==> src/rtl/pc_gen_pkg.sv <==
// Shared encodings for the fetch-stage PC generator: next-PC select codes,
// branch condition codes and default vector addresses.
package pc_gen_pkg;

    typedef enum logic [1:0] {
        NpcSeq    = 2'b00,
        NpcBranch = 2'b01,
        NpcJump   = 2'b10,
        NpcJr     = 2'b11
    } npc_sel_e;

    typedef enum logic [2:0] {
        BrEq  = 3'b000,
        BrNe  = 3'b001,
        BrLez = 3'b010,
        BrGtz = 3'b011,
        BrLtz = 3'b100,
        BrGez = 3'b101
    } br_cond_e;

    localparam logic [31:0] DefaultResetPc = 32'h0000_3000;
    localparam logic [31:0] DefaultExcPc   = 32'h0000_4180;
    localparam int unsigned DefaultImemBytes = 4096;

endpackage

==> src/rtl/pc_gen_if.sv <==
// Control-transfer bus between the decode stage and the PC generator.
// The master drives D-stage decisions; the slave (pc_gen) returns fetch state.
interface pc_gen_if #(
    parameter int unsigned WIDTH = 32
);
    logic             stall;
    logic [1:0]       npc_sel;
    logic [2:0]       br_cond;
    logic [WIDTH-1:0] d_pc_plus4;
    logic [25:0]      i_addr;
    logic [WIDTH-1:0] rs_val;
    logic [WIDTH-1:0] rt_val;
    logic [WIDTH-1:0] r_addr;
    logic             exc_req;
    logic             eret_req;
    logic [WIDTH-1:0] epc;
    logic [WIDTH-1:0] f_pc;
    logic [WIDTH-1:0] d_pc_plus8;
    logic             br_taken;
    logic             f_adel;
    logic [15:0]      redirect_cnt;

    modport master (
        output stall, npc_sel, br_cond, d_pc_plus4, i_addr, rs_val, rt_val, r_addr,
        output exc_req, eret_req, epc,
        input  f_pc, d_pc_plus8, br_taken, f_adel, redirect_cnt
    );

    modport slave (
        input  stall, npc_sel, br_cond, d_pc_plus4, i_addr, rs_val, rt_val, r_addr,
        input  exc_req, eret_req, epc,
        output f_pc, d_pc_plus8, br_taken, f_adel, redirect_cnt
    );
endinterface

==> src/rtl/pc_gen_br_cmp.sv <==
// Branch condition evaluator for the beq/bne/blez/bgtz/bltz/bgez family.
// Purely combinational; unknown condition codes are never taken.
module pc_gen_br_cmp import pc_gen_pkg::*; #(
    parameter int unsigned WIDTH = 32
) (
    input  logic [WIDTH-1:0] rs_val_i,
    input  logic [WIDTH-1:0] rt_val_i,
    input  logic [2:0]       br_cond_i,
    output logic             cond_true_o
);

    logic rs_neg;
    logic rs_zero;
    logic rs_eq_rt;

    // Signed compares against zero reduce to sign-bit and zero tests.
    assign rs_neg   = rs_val_i[WIDTH-1];
    assign rs_zero  = (rs_val_i == '0);
    assign rs_eq_rt = (rs_val_i == rt_val_i);

    always_comb begin
        cond_true_o = 1'b0;
        case (br_cond_i)
            BrEq:    cond_true_o = rs_eq_rt;
            BrNe:    cond_true_o = !rs_eq_rt;
            BrLez:   cond_true_o = rs_neg || rs_zero;
            BrGtz:   cond_true_o = !rs_neg && !rs_zero;
            BrLtz:   cond_true_o = rs_neg;
            BrGez:   cond_true_o = !rs_neg;
            default: cond_true_o = 1'b0;
        endcase
    end

endmodule

==> src/rtl/pc_gen.sv <==
// Fetch-stage PC register with branch-delay-slot next-PC selection, stall hold,
// exception/eret redirect, fetch address-error flag and a redirect counter.
module pc_gen import pc_gen_pkg::*; #(
    parameter int unsigned     WIDTH      = 32,
    parameter logic [WIDTH-1:0] RESET_PC  = WIDTH'(DefaultResetPc),
    parameter logic [WIDTH-1:0] EXC_PC    = WIDTH'(DefaultExcPc),
    parameter int unsigned     IMEM_BYTES = DefaultImemBytes
) (
    input logic     clk,
    input logic     reset,
    pc_gen_if.slave bus
);

    localparam logic [WIDTH-1:0] ImemEnd = RESET_PC + WIDTH'(IMEM_BYTES);

    logic [WIDTH-1:0] f_pc_q, f_pc_d;
    logic             f_adel_q, f_adel_d;
    logic [15:0]      redirect_cnt_q, redirect_cnt_d;

    logic [WIDTH-1:0] seq_pc;
    logic [WIDTH-1:0] br_target;
    logic [WIDTH-1:0] jump_target;
    logic [WIDTH-1:0] npc;
    logic [15:0]      imm16;
    logic             cond_true;
    logic             redirect;

    pc_gen_br_cmp #(
        .WIDTH (WIDTH)
    ) u_br_cmp (
        .rs_val_i    (bus.rs_val),
        .rt_val_i    (bus.rt_val),
        .br_cond_i   (bus.br_cond),
        .cond_true_o (cond_true)
    );

    assign imm16       = bus.i_addr[15:0];
    assign seq_pc      = f_pc_q + WIDTH'(4);
    assign br_target   = bus.d_pc_plus4 + {{(WIDTH-18){imm16[15]}}, imm16, 2'b00};
    assign jump_target = {bus.d_pc_plus4[WIDTH-1:28], bus.i_addr, 2'b00};

    // D-stage selection; the delay-slot instruction is already in F, so no squash.
    always_comb begin
        npc      = seq_pc;
        redirect = 1'b0;
        unique case (bus.npc_sel)
            NpcSeq: begin
                npc = seq_pc;
            end
            NpcBranch: begin
                if (cond_true) begin
                    npc      = br_target;
                    redirect = 1'b1;
                end
            end
            NpcJump: begin
                npc      = jump_target;
                redirect = 1'b1;
            end
            NpcJr: begin
                npc      = bus.r_addr;
                redirect = 1'b1;
            end
            default: begin
                npc = seq_pc;
            end
        endcase
    end

    always_comb begin
        f_pc_d         = f_pc_q;
        redirect_cnt_d = redirect_cnt_q;
        if (bus.exc_req) begin
            f_pc_d = EXC_PC;
        end else if (bus.eret_req) begin
            f_pc_d = bus.epc;
        end else if (!bus.stall) begin
            f_pc_d = npc;
            if (redirect && (redirect_cnt_q != 16'hFFFF)) begin
                redirect_cnt_d = redirect_cnt_q + 16'd1;
            end
        end
    end

    // Flag is computed from the value being loaded so it always tracks f_pc.
    assign f_adel_d = (f_pc_d[1:0] != 2'b00) || (f_pc_d < RESET_PC) || (f_pc_d >= ImemEnd);

    always_ff @(posedge clk) begin
        if (reset) begin
            f_pc_q         <= RESET_PC;
            f_adel_q       <= 1'b0;
            redirect_cnt_q <= '0;
        end else begin
            f_pc_q         <= f_pc_d;
            f_adel_q       <= f_adel_d;
            redirect_cnt_q <= redirect_cnt_d;
        end
    end

    assign bus.f_pc         = f_pc_q;
    assign bus.f_adel       = f_adel_q;
    assign bus.redirect_cnt = redirect_cnt_q;
    assign bus.d_pc_plus8   = bus.d_pc_plus4 + WIDTH'(4);
    assign bus.br_taken     = (bus.npc_sel == NpcBranch) && cond_true;

endmodule

==> src/flat_wrapper.sv <==
// flat-port wrapper written by rule: the top's interface ports become plain ports
module pc_gen_flat import pc_gen_pkg::*;
#(
    parameter int unsigned     WIDTH      = 32,
    parameter logic [WIDTH-1:0] RESET_PC  = WIDTH'(DefaultResetPc),
    parameter logic [WIDTH-1:0] EXC_PC    = WIDTH'(DefaultExcPc),
    parameter int unsigned     IMEM_BYTES = DefaultImemBytes
)
  (clk, reset, bus_stall, bus_npc_sel, bus_br_cond, bus_d_pc_plus4, bus_i_addr, bus_rs_val, bus_rt_val, bus_r_addr, bus_exc_req, bus_eret_req, bus_epc, bus_f_pc, bus_d_pc_plus8, bus_br_taken, bus_f_adel, bus_redirect_cnt);
  pc_gen_if #(.WIDTH(WIDTH)) bus_i ();
  input logic clk;
  input logic reset;
  input wire logic [$bits(bus_i.stall)-1:0] bus_stall;
  input wire logic [$bits(bus_i.npc_sel)-1:0] bus_npc_sel;
  input wire logic [$bits(bus_i.br_cond)-1:0] bus_br_cond;
  input wire logic [$bits(bus_i.d_pc_plus4)-1:0] bus_d_pc_plus4;
  input wire logic [$bits(bus_i.i_addr)-1:0] bus_i_addr;
  input wire logic [$bits(bus_i.rs_val)-1:0] bus_rs_val;
  input wire logic [$bits(bus_i.rt_val)-1:0] bus_rt_val;
  input wire logic [$bits(bus_i.r_addr)-1:0] bus_r_addr;
  input wire logic [$bits(bus_i.exc_req)-1:0] bus_exc_req;
  input wire logic [$bits(bus_i.eret_req)-1:0] bus_eret_req;
  input wire logic [$bits(bus_i.epc)-1:0] bus_epc;
  output wire logic [$bits(bus_i.f_pc)-1:0] bus_f_pc;
  output wire logic [$bits(bus_i.d_pc_plus8)-1:0] bus_d_pc_plus8;
  output wire logic [$bits(bus_i.br_taken)-1:0] bus_br_taken;
  output wire logic [$bits(bus_i.f_adel)-1:0] bus_f_adel;
  output wire logic [$bits(bus_i.redirect_cnt)-1:0] bus_redirect_cnt;
  assign bus_i.stall = bus_stall;
  assign bus_i.npc_sel = bus_npc_sel;
  assign bus_i.br_cond = bus_br_cond;
  assign bus_i.d_pc_plus4 = bus_d_pc_plus4;
  assign bus_i.i_addr = bus_i_addr;
  assign bus_i.rs_val = bus_rs_val;
  assign bus_i.rt_val = bus_rt_val;
  assign bus_i.r_addr = bus_r_addr;
  assign bus_i.exc_req = bus_exc_req;
  assign bus_i.eret_req = bus_eret_req;
  assign bus_i.epc = bus_epc;
  assign bus_f_pc = bus_i.f_pc;
  assign bus_d_pc_plus8 = bus_i.d_pc_plus8;
  assign bus_br_taken = bus_i.br_taken;
  assign bus_f_adel = bus_i.f_adel;
  assign bus_redirect_cnt = bus_i.redirect_cnt;
  pc_gen #(.WIDTH(WIDTH), .RESET_PC(RESET_PC), .EXC_PC(EXC_PC), .IMEM_BYTES(IMEM_BYTES)) u_core (.clk(clk), .reset(reset), .bus(bus_i));
endmodule
==> config.mk <==
export PLATFORM = ihp-sg13g2
export DESIGN_NAME = pc_gen_flat
export DESIGN_NICKNAME = d
export VERILOG_FILES = /design/src/rtl/pc_gen_pkg.sv /design/src/rtl/pc_gen_if.sv /design/src/rtl/pc_gen_br_cmp.sv /design/src/rtl/pc_gen.sv /design/src/flat_wrapper.sv
export SDC_FILE = /design/constraint.sdc
export NUM_CORES = 1
export LEC_CHECK = 0
export BUFFER_PORTS_ARGS = -buffer_cell sg13g2_buf_1
export CORE_ASPECT_RATIO = 0.9
export CORE_UTILIZATION = 35
export DETAILED_ROUTE_END_ITERATION = 10
export PLACE_DENSITY = 0.55
export SLEW_MARGIN = 40
export SYNTH_ARGS = -nofsm -noshare
export SYNTH_HDL_FRONTEND = slang
export SYNTH_SLANG_ARGS = --single-unit
==> constraint.sdc <==
create_clock -name clk -period 3.3 [get_ports clk]
set_clock_uncertainty 0.05 [all_clocks]
set_input_delay 0.66 -clock clk [delete_from_list [all_inputs] [get_ports clk]]
set_output_delay 0.66 -clock clk [all_outputs]
set_load 0.02 [all_outputs]
==> reports/qor.yml, run 1 <==
status:
  status: "complete, no violations"
synth:
  synth_cell_type_count: 35
  ys.flop_type: "dfrbpq_1"
  synth_warnings: 1
  synth_seq_cells: 49
  syn_avg_cell_area_sq_um: 12.1
  syn_area_sq_um: 12400
  ys_seq_area_share_pct: 19.4
  netlist_instances: 1023
floorplan:
  rows: 46
  die-area_sq_um: 49700
  start_util_pct: 36.0
  core_sq_um: 34400
  tap_cells: 0
  die_x_um: 233
  io-pin-count: 278
  die_h_um: 213
power:
  irDropWorstVdd_mv: 3.08
  swShare_pct: 28.5
  clockPowerShare_pct: 21.4
  seq_power_share_pct: 48.8
  power_frac_comb_pct: 29.8
  p_int_uw: 1240
  power.switching_uw: 495
  p_leak_uw: 1.25
  power.density_nw_per_um2: 118
timing:
  holdWs_ns: 0.278
  rsz0062_at_grt: "no"
  fin_crit_ns: 3.09
  setup_viol: 0
  hold_viol: 0
  fin_crit_sh_pct: 93.6
  fin_setup_tns_ns: 0
  fmax_mhz: 324
  relSlewSlack_pct: 81.0
  drv_fanout: 0
  worst_pin_slew_ns: 0.477
  drv_slew: 0
clocking:
  clk_latency_ns: 0.18
  cts_resized: 0
  numCtsBuffers: 9
  cts.clk_slew.worst_paths_ns: 0.03
  cts.sinks: 49
  cts_buffer_depth: 2
  root_buffer: "buf_8"
  htree_levels: 3
  cts_tree: "done"
routing:
  antenna_left: 0
  routedWlPerCell_um: 29.3
  drc: 0
  dr_total_vias: 8031
  drtIter0Drc: 383
  wl_um: 39600
  dr.pass1.iters: 5
  vias_per_cell: 5.93
final_layout:
  syn_to_final_growth_pct: 19.2
  layout.nets: 1545
  fin_util_pct: 42.9
  drive_gt1_share_pct: 1.92
  n_antenna_cell: 0
  num-fill-cells: 2342
global_route:
  use_metal4_pct: 0
  metal2_usage_pct: 23.5
  grt_start_max_net_pins: 9
  grt_pass1_wl_um: 58600
  antenna_found_initial: 0
  grt_use_metal3_pct: 18.3
  grt.busiest_layer: "Metal2"
  grt_pass1_vias: 8378
  grt_usage_pct: 10.3
  overflow: 0
place:
  gp_congestion: 0.658
  io_buffers: 277
  dp_hpwl_um: 35000
setup_path:
  path_class: "in2reg"
  endpoint_kind: "flop"
  critPathRequiredTime_ns: 3.30
  arrival_ns: 3.09
  start_kind: "input port"
  critPathMaxFanout: 5
run:
  drv_cap: 0
min_path:
  hold_path.class: "reg2reg"
## area by class of cell
cell class	count	area (sq um)	share of cell area [%]
Inverter	48	263	1.79
Clock buffer	9	212	1.44
Multi-Input combinational cell	840	8910	60.4
Clock inverter	7	38.1	0.259
Sequential cell	49	2400	16.3
Timing Repair Buffer	352	2560	17.4
Tie cell	49	356	2.41
## cell usage in the layout, fill, tap and decap left out, types with 45 or more instances in the layout
master and n:
a21oi_1 65, buf_1 348, dfrbpq_1 49, inv_1 54, nand2_1 88, nand3_1 51
nor2_1 113, nor3_1 45, o21ai_1 74, tiehi 49, xnor2_1 74, xor2_1 56
## stage by stage
stage | setup WS, ns | cells | power [uW] | cell area, sq um
4_1_cts | 0.145 | 1352 | 1740 | 14700
5_1_grt | 0.0850 | 1354 | 1820 | 14700
3_3_place_gp | 0.148 | 1336 | 1360 | 14500
6_report | 0.211 | 1354 | 1730 | 14700
2_1_floorplan | 0.433 | 1071 | 1190 | 12700
3_5_place_dp | 0.143 | 1336 | 1370 | 14500
## synth_stat cells, drive strengths merged, types with 11 or more instances
cell    instances  area, sq um
and2           18          163
a21o           15          191
a21oi          67          619
dfrbpq         49         2400
nand2          90          660
nor4           36          425
nor2b          20          181
xnor2          74         1070
nand3          51          463
a221oi         19          276
and4           11          160
mux2           41          744
and3           11          140
or3            14          178
nor3           50          490
nor2          113          820
inv            48          263
o21ai          74          671
nand2b         25          227
buf            85          787
xor2           56          813
nand4          30          327
## path summary, 6_finish.rpt
check	cells past startpoint	slack (ns)	to	startpoint
setup / recovery	13	0.21	u_core.bus.f_adel	bus_rs_val[12]
hold / removal	2	0.28	u_core.bus.redirect_cnt[15]	u_core.bus.redirect_cnt[15]
setup reg to reg	12	0.79	u_core.bus.f_adel	u_core.bus.f_pc[2]
hold reg to reg	2	0.28	u_core.bus.redirect_cnt[15]	u_core.bus.redirect_cnt[15]
## power groups by stage
| stage | registers (uW) | logic (uW) | clock network, uW |
|---|---|---|---|
| finish | 847 | 517 | 371 |
| global route | 849 | 571 | 403 |
| CTS | 847 | 515 | 380 |
| detailed placement | 855 | 513 | 0 |
| global placement | 855 | 510 | 0 |
| floorplan | 860 | 331 | 0 |
## registers in the layout (all words and copies together) (netlist names)
name	cells
u_core.bus.f_pc	32
u_core.bus.f_adel	1
u_core.bus.redirect_cnt	16
## layer usage
| layer | up-vias | wire, um |
|---|---|---|
| Metal1 | 4171 | - |
| Metal2 | 3716 | 19200 |
| Metal3 | 142 | 19400 |
| Metal4 | 2 | 1090 |
| Metal5 | - | 13 |
## timing repair
| item | 4_1_cts | 5_1_grt |
|---|---|---|
| setup endpoints to repair | 0 | 3 |
| setup buffers | 0 | 2 |
| hold buffers | 0 | 0 |
## critical path: stages
cell	delay (ns)
buf_1	0.07
xor2_1	0.11
nor4_1	0.26
nand4_1	0.29
or3_1	0.23
and4_1	0.11
o21ai_1	0.31
buf_1	0.22
o21ai_1	0.10
a221oi_1	0.29
nand4_1	0.20
nor4_2	0.16
a21oi_1	0.08
## logic make-up (layout without fill, tap and decap cells)
kind of cell | Yosys count | count (layout) | share of synthesized area [%]
simple gates | 488 | 488 | 36.0
compound gates | 181 | 181 | 14.7
buf+inv | 133 | 416 | 8.50
xor+xnor | 130 | 130 | 15.3
flops | 49 | 49 | 19.4
mux | 41 | 41 | 6.02
other cells | 1 | 49 | 0.0587
No activity file was read; power rests on OpenSTA's default activity.
==> run 2: changes to the inputs <==
==> constraint.sdc (replaced) <==
create_clock -name clk -period 4 [get_ports clk]
set_clock_uncertainty 0.05 [all_clocks]
set_input_delay 0.8 -clock clk [delete_from_list [all_inputs] [get_ports clk]]
set_output_delay 0.8 -clock clk [all_outputs]
set_load 0.02 [all_outputs]
==> run 2 against run 1 <==
  * Global-route usage is 0.11 points lower
  * Critical path depth down 1
  * First-iteration DRC count grew 0.52%
  * Count of clock-buffer cells in the layout unchanged
  * Sequential power shrank 18%
  * Register-to-register slack improved by 0.58 ns
  * Critical path type is now in2out
==> reports/qor.yml, run 2 (same netlist as run 1, synthesis figures left out) <==
global_route:
  grt_start_max_net_pins: 9
  grt_pass1_wl_um: 57700
  grt_usage_pct: 10.2
  overflow: 0
  antenna_found_initial: 0
  grt_pass1_vias: 8264
routing:
  drc: 0
  dr_wl_metal3_um: 19300
  routedLengthmetal2_um: 18800
  wl_metal4_um: 1150
  drtIter0Drc: 385
  antenna_left: 0
  routedWlPerCell_um: 29.3
  wl_um: 39200
  dr.pass1.iters: 5
  dr_total_vias: 7970
  highest_layer: "Metal5"
  vias_per_cell: 5.95
timing:
  relSlewSlack_pct: 82.1
  setup_viol: 0
  fmax_mhz: 275
  fin_setup_tns_ns: 0
  holdWs_ns: 0.280
  fin_crit_sh_pct: 90.9
  hold_viol: 0
  worst_pin_slew_ns: 0.448
  drv_slew: 0
  fin_crit_ns: 3.64
  drv_fanout: 0
  rsz0062_at_grt: "no"
clocking:
  cts_resized: 0
  clk_latency_ns: 0.18
  ctsHoldBuffers: 0
  root_buffer: "buf_8"
  cts.sinks: 49
  postCtsSetupBuffers: 0
  numCtsBuffers: 9
  cts.clk_slew.worst_paths_ns: 0.03
  cts_buffer_depth: 2
  cts_tree: "done"
  htree_levels: 3
min_path:
  worstHoldEndpoint: "u_core.bus.redirect_cnt[15]"
  hold_start: "u_core.bus.redirect_cnt[15]"
  hold_path.class: "reg2reg"
  hold_depth: 2
floorplan:
  start_util_pct: 36.0
  tap_cells: 0
  die_x_um: 233
  core_sq_um: 34400
  die_h_um: 213
  die-area_sq_um: 49700
  rows: 46
  io-pin-count: 278
final_layout:
  drive_gt1_share_pct: 1.94
  multi_input_area_sq_um: 8910
  final_cell_mix: "buf_1 (334), nor2_1 (113), nand2_1 (88)"
  num-fill-cells: 2322
  n_antenna_cell: 0
  final_common_cell: "buf_1"
  layout.nets: 1531
  largest_reg_flops: 32
  regArea_sq_um: 2400
  syn_to_final_growth_pct: 18.4
place:
  gp_congestion: 0.651
  io_buffers: 277
  dp_hpwl_um: 34500
setup_path:
  r2r_slack_ns: 1.37
  r2r-start: "u_core.bus.f_pc[3]"
  arrival_ns: 2.79
  path_class: "in2out"
  worstRegToRegCells: 12
  start_kind: "input port"
  crit_path_start: "bus_d_pc_plus4[2]"
  critPathMaxFanout: 8
  critPathRequiredTime_ns: 3.15
  endpoint_kind: "primary output"
  r2r_end: "u_core.bus.f_adel"
power:
  power.density_nw_per_um2: 97.4
  p_leak_uw: 1.26
  irDropWorstVdd_mv: 4.88
status:
  status: "complete, no violations"
run:
  drv_cap: 0
==> run 2: stage by stage <==
stage / power, uW / util, % / std cells / instance area, sq um / setup WS [ns]
2_1_floorplan: 982 / - / 1071 / 12700 / 0.853
3_3_place_gp: 1120 / 41.8 / 1324 / 14400 / 0.303
3_5_place_dp: 1120 / 41.8 / 1324 / 14400 / 0.288
4_1_cts: 1430 / 42.6 / 1340 / 14600 / 0.283
5_1_grt: 1500 / 42.6 / 1340 / 14600 / 0.0203
6_report: 1430 / 42.6 / 1340 / 14600 / 0.364
==> run 2: worst max path at each step <==
| stage | to | slack (ns) |
|---|---|---|
| 5_1_grt | bus_d_pc_plus8[31] | 0.02 |
| 4_1_cts | bus_d_pc_plus8[31] | 0.28 |
| 3_3_place_gp | bus_d_pc_plus8[31] | 0.30 |
| 2_1_floorplan | bus_d_pc_plus8[31] | 0.85 |
| 6_report | bus_d_pc_plus8[31] | 0.36 |
| 3_5_place_dp | bus_d_pc_plus8[31] | 0.29 |
==> run 2: cell type report <==
class / instances / area share (%)
clock buffer: 9 / 1.45
clock inverter: 7 / 0.260
inverter: 48 / 1.80
multi-input combinational: 840 / 60.8
sequential: 49 / 16.4
tie: 49 / 2.43
timing repair buffer: 338 / 16.8
==> run 2: metal layers <==
metal / track usage (%) / vias up
Metal1: - / 4142
Metal2: 23.1 / 3639
Metal3: 18.2 / 187
Metal4: 0 / 2
Metal5: 0 / -
==> run 2: report_power, final <==
part	switching [uW]	internal, uW
sequential	15.7	683
clock	132	171
combinational	257	166
total	405	1020
==> run 2: critical path: stages <==
cell,delay [ns]
buf_1,0.14
nand3_1,0.15
nor2_1,0.17
nand4_1,0.26
nor3_2,0.18
nand3_1,0.27
nor3_2,0.23
nand2_1,0.15
nor2_1,0.13
nand2_1,0.09
xnor2_1,0.09
buf_1,0.11
==> run 3: changes to the inputs <==
--- a/config.mk
+++ b/config.mk
@@ -6,11 +6,10 @@
 export NUM_CORES = 1
 export LEC_CHECK = 0
 export BUFFER_PORTS_ARGS = -buffer_cell sg13g2_buf_1
-export CORE_ASPECT_RATIO = 0.9
 export CORE_UTILIZATION = 35
 export DETAILED_ROUTE_END_ITERATION = 10
 export PLACE_DENSITY = 0.55
-export SLEW_MARGIN = 40
+export SETUP_SLACK_MARGIN = 0.3
 export SYNTH_ARGS = -nofsm -noshare
 export SYNTH_HDL_FRONTEND = slang
 export SYNTH_SLANG_ARGS = --single-unit
==> run 3 against run 2 <==
  * Combinational power barely moved
  * Critical path type unchanged
  * Power increased by 0.27%
  * Sequential cell count unchanged
  * Non-clock buffer count up 5
  * Worst hold slack worse by 0.015 ns
  * Via count fell by 0.16%
  * Routed wire length rose by 1.4%
==> reports/qor.yml, run 3 (same netlist as run 1, synthesis figures left out) <==
clocking:
  cts.sinks: 49
  cts_tree: "done"
  clk_latency_ns: 0.18
  numCtsBuffers: 9
  cts_buffer_depth: 2
  htree_levels: 3
  root_buffer: "buf_8"
  cts.clk_slew.worst_paths_ns: 0.03
power:
  p_leak_uw: 1.27
  irDropWorstVdd_mv: 2.87
  power.density_nw_per_um2: 97.4
setup_path:
  path_class: "in2out"
  r2r-start: "u_core.bus.f_pc[2]"
  endpoint_kind: "primary output"
  critPathMaxFanout: 8
  start_kind: "input port"
  r2r_end: "u_core.bus.f_adel"
  arrival_ns: 2.63
  critPathRequiredTime_ns: 3.15
  worstRegToRegCells: 11
  r2r_slack_ns: 1.57
  crit_path_start: "bus_d_pc_plus4[2]"
timing:
  relSlewSlack_pct: 81.7
  fmax_mhz: 287
  fin_setup_tns_ns: 0
  drv_slew: 0
  fin_crit_sh_pct: 87.1
  drv_fanout: 0
  worst_pin_slew_ns: 0.459
  fin_crit_ns: 3.48
  setup_viol: 0
  hold_viol: 0
  rsz0062_at_grt: "no"
min_path:
  hold_start: "u_core.bus.redirect_cnt[15]"
  hold_path.class: "reg2reg"
  worstHoldEndpoint: "u_core.bus.redirect_cnt[15]"
  hold_depth: 2
floorplan:
  die_x_um: 223
  io-pin-count: 278
  core_sq_um: 34800
  die-area_sq_um: 49700
  tap_cells: 0
  die_h_um: 223
  start_util_pct: 35.6
  rows: 49
global_route:
  overflow: 0
  grt_pass1_wl_um: 58400
  grt_usage_pct: 10.4
  antenna_found_initial: 0
  grt_pass1_vias: 8245
  grt_start_max_net_pins: 9
final_layout:
  n_antenna_cell: 0
  final_area_sq_um: 14700
  largest_reg_flops: 32
  drive_gt1_share_pct: 1.86
  final_common_cell: "buf_1"
  syn_to_final_growth_pct: 18.7
  layout.nets: 1536
  final_cell_mix: "buf_1 (341), nor2_1 (112), nand2_1 (88)"
  num-fill-cells: 2367
routing:
  drtIter0Drc: 563
  drc: 0
  dr_total_vias: 7957
  wl_um: 39800
  highest_layer: "Metal4"
  routedLengthmetal2_um: 19900
  dr_wl_metal3_um: 18800
  wl_metal4_um: 1120
  antenna_left: 0
  dr.pass1.iters: 4
  routedWlPerCell_um: 29.6
  vias_per_cell: 5.92
place:
  io_buffers: 277
  placedInstanceArea_sq_um: 14400
  gp_congestion: 0.706
  dp_hpwl_um: 34700
status:
  status: "complete, no violations"
run:
  drv_cap: 0
-- run 3: worst max-delay path by stage --
stage | slack, ns | cells after the start | to
after floorplan | 0.85 | 12 | bus_d_pc_plus8[31]
after global placement | 0.25 | 12 | bus_d_pc_plus8[31]
after detailed placement | 0.25 | 12 | bus_d_pc_plus8[31]
after CTS | 0.32 | 13 | bus_d_pc_plus8[31]
after global routing | 0.31 | 14 | bus_d_pc_plus8[31]
final | 0.52 | 14 | bus_d_pc_plus8[31]
-- run 3: repair_timing --
item,CTS,global route
pin swaps,1,1
hold buffers,0,0
cloned,0,0
hold endpoints to repair,0,0
setup endpoints to repair,2,8
gates resized for setup,0,1
setup buffers,1,2
-- run 3: worst max-delay path, stage by stage --
cell     delay [ns]
buf_1          0.14
nand3_1        0.18
nor2_2         0.13
nand4_1        0.11
buf_2          0.11
nor3_2         0.16
nand3_1        0.11
buf_4          0.11
nor3_2         0.19
nand2_1        0.16
nor2_1         0.12
nand2_1        0.08
xnor2_1        0.10
buf_1          0.12
-- run 3: report_power, final --
| part | internal, uW | total, uW | switching [uW] |
|---|---|---|---|
| registers | 683 | 699 | 16.8 |
| logic | 166 | 422 | 255 |
| clock network | 171 | 309 | 137 |
| total | 1020 | 1430 | 409 |
-- run 3: layout make-up --
cell class	instances	area (sq um)	area share, %
clock inverter	7	38.1	0.260
timing repair buffer	343	2500	17.0
tie	49	356	2.42
clock buffer	9	212	1.45
sequential	49	2400	16.4
inverter	48	263	1.79
multi-input combinational	840	8910	60.7
-- run 3: routing by layer --
layer,GRT usage [%],vias up
Metal1,-,4165
Metal2,24.4,3610
Metal3,17.6,182
Metal4,0.142,0
Metal5,0,-
-- run 3: stage by stage --
| stage | total power (uW) | std cells | utilization [%] | hold slack [ns] | setup slack (ns) |
|---|---|---|---|---|---|
| after floorplan | 982 | 1071 | - | 0.299 | 0.853 |
| after global placement | 1120 | 1326 | 41.4 | 0.261 | 0.254 |
| after detailed placement | 1130 | 1326 | 41.4 | 0.260 | 0.249 |
| after CTS | 1440 | 1343 | 42.2 | 0.269 | 0.319 |
| after global routing | 1500 | 1345 | 42.2 | 0.303 | 0.312 |
| final | 1430 | 1345 | 42.2 | 0.264 | 0.518 |
